===== src/rtl/lcd_timing_gen.sv =====
// LCD panel timing generator: dot/line counters, active-low panel pins,
// pixel-pipe enable with stall handling and sticky overrun detection.
module lcd_timing_gen #(
  parameter int H_W       = 9,
  parameter int V_W       = 8,
  parameter int H_TOTAL   = 456,
  parameter int V_TOTAL   = 154,
  parameter int H_ACTIVE  = 160,
  parameter int V_ACTIVE  = 144,
  parameter int PIX_START = 80,
  parameter int CPL_WIDTH = 2,
  parameter int FR_MODE   = 0,
  parameter int FR_LINES  = 1
) (
  input  logic           clk2,
  input  logic           nreset_video,
  input  logic           lcd_en,
  input  logic           pix_valid,
  input  logic           dbg_cpl,
  input  logic           dbg_fr,
  output logic [H_W-1:0] h,
  output logic [V_W-1:0] v,
  output logic           vblank,
  output logic           line_end,
  output logic           frame_end,
  output logic           clkpipe,
  output logic           npin_cpl,
  output logic           npin_fr,
  output logic           npin_st,
  output logic           npin_s,
  output logic           overrun
);

  localparam int PX_W = $clog2(H_ACTIVE + 1);
  localparam int LC_W = (FR_LINES > 1) ? $clog2(FR_LINES) : 1;

  localparam logic [H_W-1:0]  H_LAST  = H_W'(H_TOTAL - 1);
  localparam logic [H_W-1:0]  H_ARM   = H_W'(PIX_START - 1);
  localparam logic [H_W-1:0]  H_CPL   = H_W'(CPL_WIDTH);
  localparam logic [V_W-1:0]  V_LAST  = V_W'(V_TOTAL - 1);
  localparam logic [V_W-1:0]  V_VIS   = V_W'(V_ACTIVE);
  localparam logic [PX_W-1:0] PX_LAST = PX_W'(H_ACTIVE - 1);
  localparam logic [LC_W-1:0] LC_LAST = LC_W'(FR_LINES - 1);

  localparam logic [1:0] S_IDLE = 2'd0;
  localparam logic [1:0] S_WAIT = 2'd1;
  localparam logic [1:0] S_EMIT = 2'd2;
  localparam logic [1:0] S_DONE = 2'd3;

  logic            en_q, en_d;
  logic [H_W-1:0]  h_q, h_d;
  logic [V_W-1:0]  v_q, v_d;
  logic            fr_q, fr_d;
  logic [LC_W-1:0] lc_q, lc_d;
  logic [1:0]      state_q, state_d;
  logic [PX_W-1:0] px_q, px_d;
  logic            st_q, st_d;
  logic            overrun_q, overrun_d;

  logic run, at_line_end, at_frame_end, pix_fire, last_px, fr_toggle;

  // en_q delays counting by one edge so the first enabled clock shows dot 0
  assign run          = lcd_en && en_q;
  assign at_line_end  = (h_q == H_LAST);
  assign at_frame_end = at_line_end && (v_q == V_LAST);
  assign pix_fire     = (state_q == S_EMIT) && pix_valid;
  assign last_px      = pix_fire && (px_q == PX_LAST);
  assign fr_toggle    = (FR_MODE == 0) ? (lc_q == LC_LAST) : at_frame_end;

  always_comb begin
    en_d      = en_q;
    h_d       = h_q;
    v_d       = v_q;
    fr_d      = fr_q;
    lc_d      = lc_q;
    state_d   = state_q;
    px_d      = px_q;
    st_d      = st_q;
    overrun_d = overrun_q;
    if (!lcd_en) begin
      en_d      = 1'b0;
      h_d       = '0;
      v_d       = '0;
      fr_d      = 1'b0;
      lc_d      = '0;
      state_d   = S_IDLE;
      px_d      = '0;
      st_d      = 1'b0;
      overrun_d = 1'b0;
    end else if (!en_q) begin
      en_d = 1'b1;
    end else begin
      h_d = at_line_end ? '0 : h_q + 1'b1;
      if (at_line_end) begin
        v_d  = (v_q == V_LAST) ? '0 : v_q + 1'b1;
        fr_d = fr_q ^ fr_toggle;
        lc_d = (at_frame_end || lc_q == LC_LAST) ? '0 : lc_q + 1'b1;
      end
      case (state_q)
        S_IDLE: if (h_q == '0 && v_q < V_VIS) state_d = S_WAIT;
        S_WAIT: if (h_q == H_ARM) state_d = S_EMIT;
        S_EMIT: begin
          if (pix_fire) begin
            if (px_q == '0) st_d = 1'b1;
            if (last_px) begin
              state_d = S_DONE;
              px_d    = '0;
            end else begin
              px_d = px_q + 1'b1;
            end
          end
        end
        S_DONE:  st_d = 1'b0;
        default: state_d = S_IDLE;
      endcase
      // Line end always returns to IDLE; a last pixel landing on it still counts as complete
      if (at_line_end && state_q != S_IDLE) begin
        if (state_q != S_DONE && !last_px) overrun_d = 1'b1;
        state_d = S_IDLE;
        px_d    = '0;
        st_d    = 1'b0;
      end
    end
  end

  always_ff @(posedge clk2 or negedge nreset_video) begin
    if (!nreset_video) begin
      en_q      <= 1'b0;
      h_q       <= '0;
      v_q       <= '0;
      fr_q      <= 1'b0;
      lc_q      <= '0;
      state_q   <= S_IDLE;
      px_q      <= '0;
      st_q      <= 1'b0;
      overrun_q <= 1'b0;
    end else begin
      en_q      <= en_d;
      h_q       <= h_d;
      v_q       <= v_d;
      fr_q      <= fr_d;
      lc_q      <= lc_d;
      state_q   <= state_d;
      px_q      <= px_d;
      st_q      <= st_d;
      overrun_q <= overrun_d;
    end
  end

  assign h         = h_q;
  assign v         = v_q;
  assign vblank    = (v_q >= V_VIS);
  assign line_end  = run && at_line_end;
  assign frame_end = run && at_frame_end;
  assign clkpipe   = run && pix_fire;
  assign npin_cpl  = run ? (h_q >= H_CPL) : ~dbg_cpl;
  assign npin_fr   = run ? ~fr_q : ~dbg_fr;
  assign npin_st   = ~(run && st_q);
  assign npin_s    = ~(run && (v_q == '0));
  assign overrun   = overrun_q;

endmodule

===== config.mk =====
export PLATFORM = ihp-sg13g2
export DESIGN_NAME = lcd_timing_gen
export DESIGN_NICKNAME = d
export VERILOG_FILES = /design/src/rtl/lcd_timing_gen.sv
export SDC_FILE = /design/constraint.sdc
export NUM_CORES = 1
export LEC_CHECK = 0
export BUFFER_PORTS_ARGS = -buffer_cell sg13g2_buf_2
export CORE_ASPECT_RATIO = 1.2
export CORE_MARGIN = 20
export CORE_UTILIZATION = 51
export CTS_CLUSTER_DIAMETER = 150
export DETAILED_ROUTE_END_ITERATION = 10
export PLACE_DENSITY_LB_ADDON = 0.15
export SLEW_MARGIN = 15
export SYNTH_ARGS = -nofsm -noshare
export SYNTH_HDL_FRONTEND = slang
export SYNTH_SLANG_ARGS = --single-unit

===== constraint.sdc =====
create_clock -name clk2 -period 1.2 [get_ports clk2]
set_clock_uncertainty 0.05 [all_clocks]
set_input_delay 0.18 -clock clk2 [delete_from_list [all_inputs] [get_ports clk2]]
set_output_delay 0.18 -clock clk2 [all_outputs]
set_load 0.005 [all_outputs]

===== ihp-sg13g2_excerpts/config.mk =====
# Some lines of ihp-sg13g2/config.mk
# The design's config.mk overrides what is set with ?=.
export DONT_USE_CELLS += \
sg13g2_lgcp_1 \
sg13g2_sighold \
sg13g2_slgcp_1 \
sg13g2_dfrbp_2
export IO_PLACER_V ?= Metal2
export IO_PLACER_H ?= Metal3
export CORE_MARGIN ?= 17.5
export PLACE_DENSITY ?= 0.65
export MIN_ROUTING_LAYER    ?= Metal2
export MAX_ROUTING_LAYER    ?= Metal5

===== ihp-sg13g2_excerpts/tech.lef =====
# Some lines of ihp-sg13g2/lef/sg13g2_tech.lef
LAYER Metal2
  TYPE ROUTING ;
  DIRECTION VERTICAL ;
  PITCH 0.48 ;
  WIDTH 0.20 ;
END Metal2
LAYER Metal3
  TYPE ROUTING ;
  DIRECTION HORIZONTAL ;
  PITCH 0.42 ;
  WIDTH 0.20 ;
END Metal3
LAYER Metal4
  TYPE ROUTING ;
  DIRECTION VERTICAL ;
  PITCH 0.48 ;
  WIDTH 0.20 ;
END Metal4
LAYER Metal5
  TYPE ROUTING ;
  DIRECTION HORIZONTAL ;
  PITCH 0.42 ;
  WIDTH 0.20 ;
END Metal5
# Some lines of ihp-sg13g2/lef/sg13g2_stdcell.lef
SITE CoreSite
  CLASS CORE ;
  SIZE 0.48 BY 3.78 ;
END CoreSite

===== ihp-sg13g2_excerpts/setRC.tcl =====
# Some lines of ihp-sg13g2/setRC.tcl
# kohm/um and pF/um, for estimates until the routed wires are extracted.
set_layer_rc -layer Metal2 -resistance 2.53519E-03 -capacitance 1.69121E-04
set_layer_rc -layer Metal3 -resistance 1.54329E-03 -capacitance 1.82832E-04
set_layer_rc -layer Metal4 -resistance 6.31424E-04 -capacitance 1.66454E-04
set_layer_rc -layer Metal5 -resistance 6.84051E-04 -capacitance 8.57431E-05
set_wire_rc -signal -resistance 2.07259E-03 -capacitance 1.73072E-04
set_wire_rc -clock -resistance 2.48603E-03 -capacitance 1.44812E-04

===== ihp-sg13g2_excerpts/cells.lib =====
/* An excerpt, not the whole library; the values are those that the flow read. It holds, for a
   selection of cell families, the type with the most instances after synthesis of the first run.
   Some cells of the worst setup path after layout of the first run are included. Some of that
   path's arcs have their delay table, with only the index points near the path's slews and loads.
   Where several tables fit an arc's edges, the slowest sets its delay; tables that set no delay on
   this path are left out. The other tables are samples, cut to their first index points. Other
   cells, attributes and tables are omitted. */
/* ihp-sg13g2/lib/sg13g2_stdcell_typ_1p20V_25C.lib */
library (sg13g2_stdcell_typ_1p20V_25C) {
  delay_model : table_lookup;
  capacitive_load_unit (1,pf);
  leakage_power_unit : "1pW";
  time_unit : "1ns";
  voltage_unit : "1V";
  nom_temperature : 25;
  nom_voltage : 1.2;
  operating_conditions (sg13g2_stdcell_typ_1p20V_25C) {
    process : 1;
    temperature : 25;
    voltage : 1.2;
  }
  lu_table_template (TIMING_DELAY_7x7ds1) {
    variable_1 : input_net_transition;
    variable_2 : total_output_net_capacitance;
  }
  power_lut_template (passive_POWER_7x1ds1) {
    variable_1 : input_transition_time;
  }
  cell (sg13g2_a21o_1) {
    area : 12.7008;
    pin (X) {
      direction : "output";
      function : "((A1*A2)+B1)";
      timing () {
        related_pin : "A1";
        timing_sense : positive_unate;
        timing_type : combinational;
        when : "!B1";
        cell_rise (TIMING_DELAY_7x7ds1) {
          index_1 ("0.0186, 0.0966");
          index_2 ("0.001, 0.0234");
          values ( \
            "0.0807687, 0.15146", \
            "0.116643, 0.187459" \
          );
        }
      }
    }
    pin (A1) {
      direction : "input";
      capacitance : 0.00271758;
    }
    pin (A2) {
      direction : "input";
      capacitance : 0.00280734;
    }
    pin (B1) {
      direction : "input";
      capacitance : 0.00263163;
    }
  }
  cell (sg13g2_buf_1) {
    area : 7.2576;
    pin (X) {
      direction : "output";
      function : "A";
      timing () {
        related_pin : "A";
        timing_sense : positive_unate;
        timing_type : combinational;
        cell_rise (TIMING_DELAY_7x7ds1) {
          index_1 ("0.0966, 0.174, 0.3294");
          index_2 ("0.001, 0.0234");
          values ( \
            "0.0829743, 0.149228", \
            "0.103788, 0.170779", \
            "0.132908, 0.202704" \
          );
        }
      }
    }
    pin (A) {
      direction : "input";
      capacitance : 0.00226339;
    }
  }
  cell (sg13g2_buf_2) {
    area : 9.072;
    pin (X) {
      direction : "output";
      function : "A";
      timing () {
        related_pin : "A";
        timing_sense : positive_unate;
        timing_type : combinational;
        cell_rise (TIMING_DELAY_7x7ds1) {
          index_1 ("0.0186, 0.0966, 0.174");
          index_2 ("0.001, 0.0468");
          values ( \
            "0.0560683, 0.126202", \
            "0.0935084, 0.164723", \
            "0.117733, 0.190429" \
          );
        }
      }
    }
    pin (A) {
      direction : "input";
      capacitance : 0.00261926;
    }
  }
  cell (sg13g2_dfrbpq_1) {
    area : 48.9888;
    cell_leakage_power : 510.516;
    pin (Q) {
      direction : "output";
      function : "IQ";
      timing () {
        related_pin : "CLK";
        timing_sense : non_unate;
        timing_type : rising_edge;
        cell_fall (TIMING_DELAY_7x7ds1) {
          index_1 ("0.0186, 0.0966");
          index_2 ("0.001, 0.0234, 0.039");
          values ( \
            "0.154285, 0.209118, 0.243731", \
            "0.191894, 0.246853, 0.281603" \
          );
        }
      }
    }
    pin (CLK) {
      direction : "input";
      capacitance : 0.00276968;
      internal_power () {
        rise_power (passive_POWER_7x1ds1) {
          index_1 ("0.0186, 0.0966");
          values ( \
            "0.0110468, 0.0106605" \
          );
        }
      }
    }
    pin (D) {
      direction : "input";
      capacitance : 0.00141962;
    }
    pin (RESET_B) {
      direction : "input";
      capacitance : 0.00508666;
    }
    ff (IQ,IQN) {
      clear : "RESET_B'";
      clocked_on : "CLK";
      next_state : "D";
    }
  }
  cell (sg13g2_inv_1) {
    area : 5.4432;
    cell_leakage_power : 63.0032;
    pin (Y) {
      direction : "output";
      function : "!(A)";
    }
    pin (A) {
      direction : "input";
      capacitance : 0.00286745;
    }
  }
  cell (sg13g2_nand2_1) {
    area : 7.2576;
    cell_leakage_power : 81.2456;
    pin (Y) {
      direction : "output";
      function : "!(A*B)";
    }
    pin (A) {
      direction : "input";
      capacitance : 0.00288593;
    }
    pin (B) {
      direction : "input";
      capacitance : 0.00297812;
    }
  }
  cell (sg13g2_nor2_1) {
    area : 7.2576;
    cell_leakage_power : 82.9235;
    pin (Y) {
      direction : "output";
      function : "!(A+B)";
    }
    pin (A) {
      direction : "input";
      capacitance : 0.00304068;
    }
    pin (B) {
      direction : "input";
      capacitance : 0.00291906;
    }
  }
  cell (sg13g2_nor4_2) {
    area : 21.7728;
    pin (Y) {
      direction : "output";
      function : "!(A+B+C+D)";
      timing () {
        related_pin : "A";
        timing_sense : negative_unate;
        timing_type : combinational;
        cell_rise (TIMING_DELAY_7x7ds1) {
          index_1 ("0.0186, 0.0966");
          index_2 ("0.001, 0.0468");
          values ( \
            "0.111204, 0.386114", \
            "0.13666, 0.41212" \
          );
        }
      }
    }
    pin (A) {
      direction : "input";
      capacitance : 0.00575888;
    }
    pin (B) {
      direction : "input";
      capacitance : 0.00571716;
    }
    pin (C) {
      direction : "input";
      capacitance : 0.00567206;
    }
    pin (D) {
      direction : "input";
      capacitance : 0.00553397;
    }
  }
  cell (sg13g2_o21ai_1) {
    area : 9.072;
    cell_leakage_power : 126.64;
    pin (Y) {
      direction : "output";
      function : "!((A1+A2)*B1)";
      timing () {
        related_pin : "A2";
        timing_sense : negative_unate;
        timing_type : combinational;
        cell_fall (TIMING_DELAY_7x7ds1) {
          index_1 ("0.0186, 0.0966");
          index_2 ("0.001, 0.0234, 0.039");
          values ( \
            "0.0393224, 0.133673, 0.19786", \
            "0.0625656, 0.168741, 0.233757" \
          );
        }
      }
    }
    pin (A1) {
      direction : "input";
      capacitance : 0.00337155;
    }
    pin (A2) {
      direction : "input";
      capacitance : 0.0033406;
    }
    pin (B1) {
      direction : "input";
      capacitance : 0.00320963;
    }
  }
  cell (sg13g2_or2_1) {
    area : 9.072;
    pin (X) {
      direction : "output";
      function : "(A+B)";
      timing () {
        related_pin : "A";
        timing_sense : positive_unate;
        timing_type : combinational;
        cell_fall (TIMING_DELAY_7x7ds1) {
          index_1 ("0.0186, 0.0966");
          index_2 ("0.001, 0.0234");
          values ( \
            "0.0927283, 0.157376", \
            "0.122088, 0.187558" \
          );
        }
      }
    }
    pin (A) {
      direction : "input";
      capacitance : 0.00246875;
    }
    pin (B) {
      direction : "input";
      capacitance : 0.00229712;
    }
  }
}

After elaboration in Yosys (flattened, before gate mapping)
Index checks and enable logic that the tools add are counted.
{"block": "word_totals", "regBits": 32, "latch_bits": 0, "mem_bits_rw": 0, "mem_bits_ro": 0, "in_bits": 6, "out_inout_bits": 26, "elab_cells": 109, "memories": 0}
{"block": "classes", "add_sub_neg": 4, "mul": 0, "n_div": 0, "n_lt_le_gt_ge": 3, "n_eq_ne": 21, "shift": 0, "muxes": 41, "bitwise_logic": 7, "n_reduce_logical": 24}
{"operator": "$mux 8", "count": 10}
{"operator": "$mux 9", "count": 3}
{"operator": "$mux 1", "count": 19}
{"operator": "$add 8x1->8 const B", "count": 2}
{"operator": "$eq 8x8->1 const B", "count": 2}
{"operator": "$logic_not 8->1", "count": 2}
{"operator": "$mux 2", "count": 7}
{"operator": "$logic_and 1x1->1", "count": 12}
{"operator": "$add 9x1->9 const B", "count": 1}
{"operator": "$eq 9x7->1 const B", "count": 1}
{"operator": "$eq 9x9->1 const B", "count": 1}
{"operator": "$ge 9x2->1 const B", "count": 1}
{"operator": "$logic_not 9->1", "count": 1}
{"operator": "$ge 8x8->1 const B", "count": 1}
{"operator": "$lt 8x8->1 const B", "count": 1}
{"operator": "$ne 2x1->1 const B", "count": 4}
{"operator": "$ne 4x3->1 const B", "count": 2}
{"operator": "$ne 4x4->1 const B", "count": 2}
{"operator": "$ne 3x1->1 const B", "count": 2}
{"operator": "$not 1->1", "count": 6}
{"operator": "$pmux 2 s3", "count": 1}
{"operator": "$reduce_and 3->1", "count": 2}
{"operator": "$reduce_and 6->1", "count": 1}
{"operator": "$ne 5x1->1 const B", "count": 1}
{"operator": "14 further kinds", "count": 15}

Logic depth before layout (Yosys ltp)
Gate-level depths: netlist of the first run.
{"block": "depth", "word_depth": 9, "mapped_depth": 7, "mapped_depth_nobuf": 5}

Worst setup path after synthesis of the first run
Ideal clock, no wire load.
{"block": "synth_path", "path_kind": "reg2reg", "startpoint": "register h_q[0], in the netlist h[0]", "endpoint": "register px_q[5]", "setup_time_ps": 119, "t_arrival_ps": 1142, "t_required_ps": 1031, "setup_slack_ps": -110, "stages_incl_launch_ff": 7, "path_buffers": 1, "synth_period_minus_slack_ps": 1310, "cell_sequence": "dfrbpq_1 > nand3_1 > nor4_2 > a21o_1 > buf_8 > o21ai_1 > a21o_1"}
{"block": "synth_via", "elab_chain_len": 5, "word_cells_on_any_way": 8, "classes_between": "eq/ne (3); mux (3); reduce/logical (2)"}
{"element": "from (decl)", "line_no": "51", "text": "logic [H_W-1:0] h_q, h_d;"}
{"element": "from (signal assigned)", "line_no": "129", "text": "h_q <= '0;"}
{"element": "from (signal assigned)", "line_no": "139", "text": "h_q <= h_d;"}
{"element": "$eq 9x9->1 *", "line_no": "64", "text": "assign at_line_end = (h_q == H_LAST);"}
{"element": "$logic_and 1x1->1 *", "line_no": "117", "text": "if (at_line_end && state_q != S_IDLE) begin"}
{"element": "$mux 8", "line_no": "117"}
{"element": "$mux 8", "line_no": "90", "text": "end else if (!en_q) begin"}
{"element": "$mux 8", "line_no": "80", "text": "if (!lcd_en) begin"}
{"element": "to (signal assigned)", "line_no": "144", "text": "px_q <= px_d;"}
{"element": "to (decl)", "line_no": "56", "text": "logic [PX_W-1:0] px_q, px_d;"}
Every way passes the cells marked *; elsewhere a longest branch is shown, timed or not. The select of a mux whose other input is x is not followed.
A chain may end at the register's enable or synchronous reset.

Worst setup path after layout of the first run
{"block": "layout_path", "startpoint": "register h_q[4], in the netlist h[4]", "endpoint": "register px_q[3]"}
Same word-level chain as after synthesis.

Use of the excerpt's cells after synthesis of the first run
{"lib_cell": "dfrbpq_1", "count": 31, "area_um2": 1518.7}
{"lib_cell": "nor2_1", "count": 25, "area_um2": 181.4}
{"lib_cell": "o21ai_1", "count": 19, "area_um2": 172.4}
{"lib_cell": "nand2_1", "count": 15, "area_um2": 108.9}
{"lib_cell": "inv_1", "count": 11, "area_um2": 59.9}
{"lib_cell": "a21o_1", "count": 9, "area_um2": 114.3}
{"lib_cell": "buf_1", "count": 5, "area_um2": 36.3}
{"lib_cell": "nor4_2", "count": 2, "area_um2": 43.5}
{"lib_cell": "or2_1", "count": 2, "area_um2": 18.1}
{"lib_cell": "buf_2", "count": 1, "area_um2": 9.1}
{"lib_cell": "other types (19)", "count": 94, "area_um2": 1066.8}
{"lib_cell": "all cells", "count": 214, "area_um2": 3329.3}

Cell delays on the worst setup path of the routed design of the first run
Loads are pin plus wire capacitance. Wire resistance can move a delay away from a plain table lookup.
{"block": "layout_path_start", "path_kind": "reg2reg", "launch_clk_at_ns": 0.2196}
{"lib_cell": "dfrbpq_1", "arc": "CLK to Q", "edges": "rise to fall", "wire_delay_in_ns": 0.0000, "input_slew_ns": 0.0357, "fanout": 2, "output_load_pF": 0.0056, "arc_delay_ns": 0.1738}
{"lib_cell": "or2_1", "arc": "A to X", "edges": "fall to fall", "wire_delay_in_ns": 0.0000, "input_slew_ns": 0.0268, "fanout": 2, "output_load_pF": 0.0117, "arc_delay_ns": 0.1268}
{"lib_cell": "nor4_2", "arc": "A to Y", "edges": "fall to rise", "wire_delay_in_ns": 0.0001, "input_slew_ns": 0.0522, "fanout": 2, "output_load_pF": 0.0100, "arc_delay_ns": 0.1763}
{"lib_cell": "buf_1", "arc": "A to X", "edges": "rise to rise", "wire_delay_in_ns": 0.0001, "input_slew_ns": 0.1510, "fanout": 1, "output_load_pF": 0.0046, "arc_delay_ns": 0.1083}
{"lib_cell": "buf_2", "arc": "A to X", "edges": "rise to rise", "wire_delay_in_ns": 0.0000, "input_slew_ns": 0.0332, "fanout": 3, "output_load_pF": 0.0192, "arc_delay_ns": 0.0909}
{"lib_cell": "a21o_1", "arc": "A1 to X", "edges": "rise to rise", "wire_delay_in_ns": 0.0003, "input_slew_ns": 0.0494, "fanout": 2, "output_load_pF": 0.0204, "arc_delay_ns": 0.1561}
{"lib_cell": "buf_2", "arc": "A to X", "edges": "rise to rise", "wire_delay_in_ns": 0.0002, "input_slew_ns": 0.0942, "fanout": 3, "output_load_pF": 0.0149, "arc_delay_ns": 0.1139}
{"lib_cell": "o21ai_1", "arc": "A2 to Y", "edges": "rise to fall", "wire_delay_in_ns": 0.0002, "input_slew_ns": 0.0431, "fanout": 1, "output_load_pF": 0.0048, "arc_delay_ns": 0.0632}
{"lib_cell": "a21o_1", "arc": "A2 to X", "edges": "fall to fall", "wire_delay_in_ns": 0.0000, "input_slew_ns": 0.0590, "fanout": 1, "output_load_pF": 0.0024, "arc_delay_ns": 0.1208}
{"block": "layout_path_end", "t_arrival_ns": 1.3506, "t_required_ns": 1.2577, "setup_slack_ns": -0.0929}

==> results of run 1 <==
worst max-delay path, cell delays in order (launching register included):
cell and delay, ns:
dfrbpq_1 0.17, or2_1 0.13, nor4_2 0.18, buf_1 0.11, buf_2 0.09, a21o_1 0.16
buf_2 0.11, o21ai_1 0.06, a21o_1 0.12
sequential cells by signal, indices dropped and copies added (netlist names):
| name | cells |
|---|---|
| en_q | 1 |
| fr_q | 1 |
| h | 9 |
| overrun | 1 |
| px_q | 8 |
| st_q | 1 |
| state_q | 2 |
| v | 8 |
timing repair:
item                                    4_1_cts  5_1_grt
endpoints found under the setup margin        9       26
gates resized for setup                       9       21
pin swaps                                     8       15
setup buffers                                 6       10
per-layer routing:
layer | vias to the layer above | wire, um
Metal4 | 0 | 606
Metal3 | 96 | 2770
Metal1 | 990 | -
Metal5 | - | 0
Metal2 | 812 | 4050
final cells by class:
class / instances / share of cell area [%]
Sequential cell: 31 / 35.2
Multi-Input combinational cell: 164 / 39.8
Clock buffer: 15 / 4.00
Clock inverter: 1 / 0.125
Inverter: 11 / 1.42
Timing Repair Buffer: 95 / 19.5
metrics by stage:
step / std cells / TNS, ns / setup slack [ns] / hold WS [ns] / util, %
after floorplan: 214 / -0.0267 / -0.0101 / 0.162 / -
after CTS: 307 / -0.196 / -0.0557 / 0.0181 / 68.2
after global placement: 285 / -0.0765 / -0.0296 / 0.230 / 63.9
after detailed placement: 285 / -0.220 / -0.0693 / 0.237 / 63.9
final: 317 / -0.837 / -0.0929 / 0.0326 / 71.3
after global routing: 317 / -2.88 / -0.164 / -0.00112 / 71.3
power breakdown:
group          switching (mW)  total (mW)  internal [mW]
clock network           0.262       0.594          0.332
logic                  0.0990       0.173         0.0744
registers             0.00560        1.42           1.42
total                   0.366        2.19           1.82
cell families (layout without fill, tap and decap cells):
| logic type | count (synthesis) | after routing |
|---|---|---|
| flops | 31 | 31 |
| buf+inv | 19 | 122 |
| compound gates | 42 | 42 |
| simple gates | 109 | 109 |
| xor+xnor | 12 | 12 |
| mux | 1 | 1 |
cell usage after synthesis (7+ instances only):
| library cell | n | share of area [%] |
|---|---|---|
| dfrbpq_1 | 31 | 46 |
| nor2_1 | 25 | 5.4 |
| o21ai_1 | 19 | 5.2 |
| nand2_1 | 15 | 3.3 |
| nand3_1 | 12 | 3.3 |
| inv_1 | 11 | 1.8 |
| nor3_1 | 10 | 2.7 |
| a21o_1 | 9 | 3.4 |
| nor4_1 | 9 | 2.9 |
| a21oi_1 | 8 | 2.2 |
| xor2_1 | 8 | 3.5 |
| nor2b_1 | 7 | 1.9 |
worst paths after layout:
check | slack [ns] | end
worst max-delay path | -0.09 | px_q[3]
worst min-delay path | 0.03 | en_q
worst max register to register | -0.09 | px_q[3]
worst min register to register | 0.25 | fr_q
max in group asynchronous | 0.64 | px_q[4]
min in group asynchronous | 0.15 | v[5]
==> out/metrics.yaml, run 1 <==
sta:
  slew_viol_final: 0
  period_share_pct: 108
  slew_headroom_pct: 88.1
  rsz0062_at_grt: "true"
  max_freq_mhz: 773
  setup_viol: 18
  drv_fanout: 0
  finalHoldViolCount: 0
  period_needed_ns: 1.29
  max_slew.worst_pin.slew_ns: 0.298
  setup_ws_ns: -0.0929
critical_path:
  reg2reg_from: "h[4]"
  r2r_cells: 8
  crit_type: "reg2reg"
  startpoint_type: "flip-flop"
  end_kind: "flip-flop"
  worstPathRequired_ns: 1.26
  crit_path_max_fanout: 3
  crit_start: "h[4]"
  worst_ep_arrival_time_ns: 1.35
cts:
  numCtsBuffers: 9
  clk_path_buf_depth: 2
  clock_sinks: 31
  ctsHtreeMaxLevel: 3
  cts_tree: "done"
  holdBufCountCts: 0
  clkLatencyLatePin_ns: 0.23
  cts_root_buf: "buf_4"
  path_clk_slew_ns: 0.04
final_layout:
  nets: 318
  multi_input_area_um2: 1730
  final_area_um2: 4350
  seq_area_um2: 1530
  layout.cells.most_common_list: "49 x buf_1, 45 x buf_2, 24 x nor2_1"
  layout_commonest_cell: "buf_1"
  syn_to_final_growth_pct: 30.8
  antenna_cells: 0
  fillCellCount: 326
  drive_gt1_share_pct: 26.2
die:
  tap_cells: 0
  coreArea_um2: 6110
  die_h_um: 129
  die_area_um2: 14600
  start_util_pct: 54.5
  ios: 32
  row_count: 22
  dieWidth_um: 114
logic_synthesis:
  synth_cells: 214
  ys_ff_latch: 31
  synth_area_um2: 3330
  synth_flop_cell: "dfrbpq_1"
  synth_comb_area_leader: "simple AND/OR/NAND/NOR gates"
  yosys_warnings: 1
  yosysUniqueCellTypes: 29
  seq_area_frac_synth_pct: 45.6
  yosys.area_share.simple_pct: 31.0
  syn_avg_cell_area_um2: 15.6
  synthMuxAreaShare_pct: 0.545
  synth_compound_area_share_pct: 13.1
  synth_nets: 220
  synth_xor_area_share_pct: 5.23
routing:
  vias_per_cell: 5.99
  wire_per_inst_um: 23.4
  ant_nets: 0
  remaining_drc_errors: 0
  drtPass1Iterations: 4
  num_vias: 1898
  drt-initial-drc-count: 109
  wl_mm: 7.43
grt:
  grt_use_metal2_pct: 21.0
  grt_pass1_vias: 1778
  grt_usage_pct: 7.27
  grt_remaining_overflow: 0
  grt_max_degree: 9
  antenna_found_initial: 0
  gr-usage-metal4_pct: 0
  busiest_layer: "Metal2"
  grt_first_pass_wirelength_mm: 11.3
  global_route.usage.metal3_pct: 9.60
power_and_ir_drop:
  peakVddDrop_uv: 5190
  leakage_nw: 127
  power_mw: 2.19
  p_per_area_nw_per_um2: 503
placement:
  place.gp.congestion: 0.513
  io_buffers: 31
  hpwl_mm: 5.35
  dpl-instance-area_um2: 3900
min_path:
  min-delay-start: "lcd_en"
  whs_path_depth: 1
  hold_path_class: "in2reg"
job:
  drv_cap: 0
run_status:
  violations: "negative setup slack"
  status: "finished with violations"
(Power assumes the default switching activity.)
==> inputs of run 2 (changes only) <==
- CORE_UTILIZATION: 51 -> 57
- clock period: 1.2 -> 1.3 ns (I/O delays scaled with it)
==> out/metrics.yaml, run 2 (synthesized netlist as in run 1, its figures left out) <==
run_status:
  status: "finished with violations"  # unchanged
  violations: "negative setup slack"  # unchanged
critical_path:
  worst_ep_arrival_time_ns: 1.08  # was 1.35 ns
  crit_path_max_fanout: 5  # was 3
  worstPathRequired_ns: 1.05  # was 1.26 ns
  slowest_stage: "nor4_2"  # unchanged
  critPathTopFamily: "simple AND/OR/NAND/NOR gates"  # was compound AO/OA/AOI/OAI gates
  startpoint_type: "flip-flop"  # unchanged
  cp_num_buf_inv: 2  # was 3
  crit_type: "reg2out"  # was reg2reg
  end_kind: "output pin"  # was flip-flop
  path_cells: "nand3_1 > nor4_2 > nand2b_1 > buf_4 > nor2b_1 > buf_2"  # was or2_1 > nor4_2 > buf_1 > buf_2 > a21o_1 > buf_2 > o21ai_1 > a21o_1
  max_stage_delay_ns: 0.21  # was 0.18 ns
sta:
  finalHoldViolCount: 0  # unchanged
  setup_ws_ns: -0.0297  # was -0.0929 ns
  rsz0062_at_grt: "true"  # unchanged
  slew_viol_final: 0  # unchanged
  setup_viol: 1  # was 18
  period_share_pct: 102
  slew_headroom_pct: 89.6  # was 88.1%
  max_freq_mhz: 752
  whs_ns: 0.0648  # was 0.0326 ns
  period_needed_ns: 1.33
  drv_fanout: 0  # unchanged
  max_slew.worst_pin.slew_ns: 0.262  # was 0.298 ns
power_and_ir_drop:
  peakVddDrop_uv: 4170  # was 5190 uV
  leakage_nw: 107  # was 127 nW
  p_per_area_nw_per_um2: 474  # was 503 nW/um^2
routing:
  ant_nets: 0  # unchanged
  wl_metal3_mm: 2.76  # was 2.77 mm
  wire_per_inst_um: 24.0  # was 23.4 um
  metal4_length_um: 451  # was 606 um
  drtPass1Iterations: 4  # unchanged
  drt-initial-drc-count: 152  # was 109
  remaining_drc_errors: 0  # unchanged
  num_vias: 1886  # was 1898
  wl_metal2_mm: 3.92  # was 4.05 mm
  vias_per_cell: 6.35  # was 5.99
  wl_mm: 7.13  # was 7.43 mm
cts:
  path_clk_slew_ns: 0.04  # about the same
  cts_root_buf: "buf_4"  # unchanged
  cts_tree: "done"  # unchanged
  clk_path_buf_depth: 2  # unchanged
  clock_sinks: 31  # unchanged
  clkLatencyLatePin_ns: 0.22  # was 0.23 ns
  numCtsBuffers: 9  # unchanged
  ctsHtreeMaxLevel: 3  # unchanged
final_layout:
  drive_gt1_share_pct: 19.9  # was 26.2%
  layout_commonest_cell: "buf_1"  # unchanged
  layout.cells.most_common_list: "44 x buf_1, 36 x buf_2, 24 x nor2_1, 24 x dfrbpq_1, 19 x o21ai_1"  # was 49 x buf_1, 45 x buf_2, 24 x nor2_1
  syn_to_final_growth_pct: 22.3  # was 30.8%
  largest_reg_flops: 9  # unchanged
  antenna_cells: 0  # unchanged
  nets: 304  # was 318
  fin_util_pct: 73.7  # was 71.3%
placement:
  io_buffers: 31  # unchanged
  dp_worst_setup_slack_ns: 0.00645  # was -0.0693 ns
  hpwl_mm: 5.35  # about the same
  place.gp.congestion: 0.492  # was 0.513
job:
  drv_cap: 0  # unchanged
die:
  dieWidth_um: 110  # was 114 um
  die_h_um: 124  # was 129 um
  coreArea_um2: 5520  # was 6110 um^2
  ios: 32  # unchanged
  row_count: 21  # was 22
  die_area_um2: 13600  # was 14600 um^2
  start_util_pct: 60.3  # was 54.5%
  tap_cells: 0  # unchanged
grt:
  gr-usage-metal4_pct: 0  # unchanged
  global_route.usage.metal3_pct: 9.89  # was 9.60%
  grt_remaining_overflow: 0  # unchanged
  grt_max_degree: 9  # unchanged
  grt_first_pass_wirelength_mm: 11.0  # was 11.3 mm
  grt_pass1_vias: 1738  # was 1778
  grt_usage_pct: 7.29  # was 7.27%
  busiest_layer: "Metal2"  # unchanged
  antenna_found_initial: 0  # unchanged
  grt_use_metal2_pct: 20.7  # was 21.0%
min_path:
  hold_path_class: "in2reg"  # unchanged
## run 2: cell count changes in the layout (fill, tap and decap cells not counted), sizes merged
cell / change
buf: -20
## run 2: timing repair
action	4_1_cts	5_1_grt
hold buffers	0	0
pin swaps	0	8
gates resized for setup	2	13
endpoints found under the setup margin	4	23
gates cloned	0	0
setup buffers	1	14
endpoints found under the hold margin	0	0
## run 2: layout make-up
cell class / count / area [um^2]
inverters: 11 / 59.9
multi-input cells: 164 / 1680
repair buffers: 81 / 660
fillers: 281 / 1450
clock inverters: 1 / 5.44
clock buffers: 9 / 131
flip-flops and latches: 31 / 1530
## run 2: per-layer routing
layer / vias up / share of wire, %
Metal4: 0 / 6.3
Metal3: 80 / 39
Metal2: 856 / 55
Metal1: 950 / -
Metal5: - / 0
## run 2: path summary, 6_finish.rpt
kind	startpoint	to	slack, ns	cells after the start
worst max-delay path	h[2]	frame_end	-0.03	6
min in group asynchronous	nreset_video	v[7]	0.16	1
worst min-delay path	lcd_en	en_q	0.06	1
max in group asynchronous	nreset_video	overrun	0.73	2
worst max register to register	h[2]	v[2]	0.04	7
worst min register to register	fr_q	fr_q	0.25	1
## run 2: metrics by stage
step	power (mW)	std cells	instance area [um^2]	setup TNS [ns]
floorplan	1.41	214	3330	0
global placement	1.46	272	3770	0
detailed placement	1.46	272	3770	0
CTS	1.93	283	3930	-0.0203
global route	1.99	297	4070	-0.296
finish	1.93	297	4070	-0.0297
## run 2: power by group
part	switching (mW)	internal (mW)
Combinational	0.0837	0.0569
Clock	0.217	0.255
Sequential	0.00817	1.31
Total	0.309	1.62
==> inputs of run 3 (changes only) <==
- ABC_AREA: unset -> 1
- CORE_UTILIZATION: 57 -> 56
- GPL_TIMING_DRIVEN: unset -> 0
==> out/metrics.yaml, run 3 <==
run_status:
  status: "complete, no violations"  # was finished with violations
die:
  dieWidth_um: 110  # about the same
  die_area_um2: 13700  # was 13600 um^2
  ios: 32  # unchanged
  row_count: 21  # unchanged
  tap_cells: 0  # unchanged
  die_h_um: 124  # about the same
  start_util_pct: 59.7  # was 60.3%
  coreArea_um2: 5520  # unchanged
grt:
  global_route.usage.metal3_pct: 9.23  # was 9.89%
  grt_max_degree: 9  # unchanged
  grt_remaining_overflow: 0  # unchanged
  antenna_found_initial: 0  # unchanged
  grt_usage_pct: 6.88  # was 7.29%
  gr-usage-metal4_pct: 0  # unchanged
  grt_use_metal2_pct: 19.7  # was 20.7%
  busiest_layer: "Metal2"  # unchanged
  grt_pass1_vias: 1709  # was 1738
  grt_first_pass_wirelength_mm: 10.4  # was 11.0 mm
cts:
  ctsHtreeMaxLevel: 3  # unchanged
  clock_sinks: 31  # unchanged
  clkLatencyLatePin_ns: 0.22  # about the same
  cts_tree: "done"  # unchanged
  holdBufCountCts: 0  # unchanged
  cts_root_buf: "buf_4"  # unchanged
  path_clk_slew_ns: 0.04  # about the same
  numCtsBuffers: 9  # unchanged
  clk_path_buf_depth: 2  # unchanged
final_layout:
  fin_util_pct: 72.8  # was 73.7%
  final_area_um2: 4020  # was 4070 um^2
  nets: 314  # was 304
  fillCellCount: 269  # was 281
  syn_to_final_growth_pct: 22.0  # was 22.3%
  multi_input_area_um2: 1590  # was 1680 um^2
  fin_cells: 307  # was 297
  antenna_cells: 0  # unchanged
  largest_reg_flops: 9  # unchanged
  layout_commonest_cell: "buf_2"  # was buf_1
  drive_gt1_share_pct: 30.9  # was 19.9%
  seq_area_um2: 1530  # about the same
  layout.cells.most_common_list: "33 x buf_2, 30 x inv_1, 30 x nor2_1, 30 x nand2_1, 25 x dfrbpq_1"  # was 44 x buf_1, 36 x buf_2, 24 x nor2_1, 24 x dfrbpq_1, 19 x o21ai_1
min_path:
  min_to: "en_q"  # unchanged
  whs_path_depth: 1  # unchanged
  hold_path_class: "in2reg"  # unchanged
  min-delay-start: "lcd_en"  # unchanged
logic_synthesis:
  synth_xor_area_share_pct: 1.32  # was 5.23%
  synth_cells: 241  # was 214
  synth_area_um2: 3300  # was 3330 um^2
  yosysUniqueCellTypes: 21  # was 29
  synth_comb_area_leader: "simple AND/OR/NAND/NOR gates"  # unchanged
  ys_top_cells_by_count: "36 x nand2_1, 34 x nor2_1, 31 x dfrbpq_1, 31 x inv_1, 21 x a21oi_1"  # was 31 x dfrbpq_1, 25 x nor2_1, 19 x o21ai_1
  yosys.area_share.simple_pct: 32.4  # was 31.0%
  synth_compound_area_share_pct: 12.1  # was 13.1%
  synth_nets: 247  # was 220
  synthMuxAreaShare_pct: 0  # was 0.545%
  seq_area_frac_synth_pct: 46.1  # was 45.6%
  yosys.area.top_type: "dfrbpq_1"  # unchanged
  synth_flop_cell: "dfrbpq_1"  # unchanged
  synth.most_common_cell: "nand2_1"  # was dfrbpq_1
  ys_ff_latch: 31  # unchanged
  synth_top_cell_area_share_pct: 46.1  # was 45.6%
  syn_avg_cell_area_um2: 13.7  # was 15.6 um^2
  yosys_warnings: 1  # unchanged
  synthTopCellsByArea: "dfrbpq_1 46%, nand2_1 7.9%, nor2_1 7.5%"  # was dfrbpq_1 46%, nor2_1 5.4%, o21ai_1 5.2%
placement:
  io_buffers: 31  # unchanged
  hpwl_mm: 4.83  # was 5.35 mm
  place.gp.congestion: 0.487  # was 0.492
  dpl-instance-area_um2: 3640  # was 3770 um^2
  dp_worst_setup_slack_ns: -0.298  # was 0.00645 ns
  placedCellCount: 280  # was 272
routing:
  wl_mm: 6.63  # was 7.13 mm
  drtPass1Iterations: 4  # unchanged
  vias_per_cell: 5.81  # was 6.35
  num_vias: 1784  # was 1886
  drt-initial-drc-count: 91  # was 152
  ant_nets: 0  # unchanged
  wire_per_inst_um: 21.6  # was 24.0 um
  remaining_drc_errors: 0  # unchanged
critical_path:
  reg2reg_from: "h[1]"  # was h[2]
  crit_path_max_fanout: 4  # was 5
  max_stage_delay_ns: 0.20  # was 0.21 ns
  end_kind: "output pin"  # unchanged
  critPathTopFamily: "simple AND/OR/NAND/NOR gates"  # unchanged
  worstPathRequired_ns: 1.05  # about the same
  worst_ep_arrival_time_ns: 1.04  # was 1.08 ns
  rrSetupSlack_ns: 0.07  # was 0.04 ns
  path_cells: "nand3_1 > nor2_2 > nand2_2 > nor2_2 > buf_2 > buf_2"  # was nand3_1 > nor4_2 > nand2b_1 > buf_4 > nor2b_1 > buf_2
  crit_type: "reg2out"  # unchanged
  startpoint_type: "flip-flop"  # unchanged
  timing.rr.end: "h[7]"  # was v[2]
  cp_num_buf_inv: 2  # unchanged
  slowest_stage: "dfrbpq_2"  # was nor4_2
  r2r_cells: 9  # was 7
sta:
  slew_viol_final: 0  # unchanged
  period_needed_ns: 1.29  # was 1.33 ns
  max_freq_mhz: 778  # was 752 MHz
  slew_headroom_pct: 90.7  # was 89.6%
  max_slew.worst_pin.slew_ns: 0.234  # was 0.262 ns
  setup_viol: 0  # was 1
  finalHoldViolCount: 0  # unchanged
  period_share_pct: 98.9  # was 102%
  rsz0062_at_grt: "true"  # unchanged
  setup_ws_ns: 0.0146  # was -0.0297 ns
  drv_fanout: 0  # unchanged
power_and_ir_drop:
  p_per_area_nw_per_um2: 578  # was 474 nW/um^2
  peakVddDrop_uv: 5150  # was 4170 uV
  leakage_nw: 116  # was 107 nW
job:
  drv_cap: 0  # unchanged
==> run 3: worst register-to-register path: stages, from the launching register on <==
cell and delay [ns]:
dfrbpq_2 0.20, nand3_1 0.13, buf_1 0.12, nor2_1 0.10
nand2_1 0.11, nor2_1 0.12, inv_1 0.08, nor3_2 0.09
nor2_1 0.05, nor2_1 0.05
==> run 3: layout make-up <==
class	count	share of cell area (%)
Multi-Input combinational cell	171	39.5
Sequential cell	31	38.0
Timing Repair Buffer	56	12.4
Inverter	37	5.55
Clock buffer	9	3.25
Buffer	2	1.17
Clock inverter	1	0.135
==> run 3: how the worst max path moves through the flow <==
stage	startpoint	endpoint	slack [ns]	cells after the start
after floorplan	h[0]	px_q[5]	0.12	8
after global placement	h[0]	v[4]	-0.11	9
after detailed placement	lcd_en	px_q[4]	-0.30	11
after CTS	h[4]	v[7]	0.004	12
after global routing	h[1]	line_end	-0.05	6
final	h[1]	line_end	0.01	6
==> run 3: through the flow <==
stage          power [mW]  setup TNS (ns)  hold WS (ns)
3_5_place_dp         1.81           -5.75         0.230
4_1_cts              2.29               0        0.0236
3_3_place_gp         1.79           -1.33         0.228
5_1_grt              2.42          -0.191        0.0133
6_report             2.33               0        0.0331
2_1_floorplan        1.70               0         0.177
==> run 3: power breakdown <==
part	internal, mW	total [mW]	switching [mW]
Sequential	1.40	1.44	0.0407
Clock	0.255	0.470	0.215
Combinational	0.169	0.418	0.249
Total	1.82	2.33	0.505
==> run 3: logic make-up (layout without fill, tap and decap cells) <==
logic type	count (synthesis)	count (layout)
compound gates	41	41
flops	31	31
xor+xnor	3	3
buf+inv	39	105
simple gates	127	127
==> run 3: timing repair <==
item,CTS,global route
cloned,0,0
setup buffers,7,10
setup endpoints to repair,25,24
endpoints found under the hold margin,0,0
pin swaps,7,8
resized for setup,10,20
==> run 3: metal layers <==
metal	up-vias	wire length, um	part of all wire (%)
Metal3	61	2480	37
Metal4	0	394	5.9
Metal5	-	0	0
Metal2	780	3750	57
Metal1	943	-	-
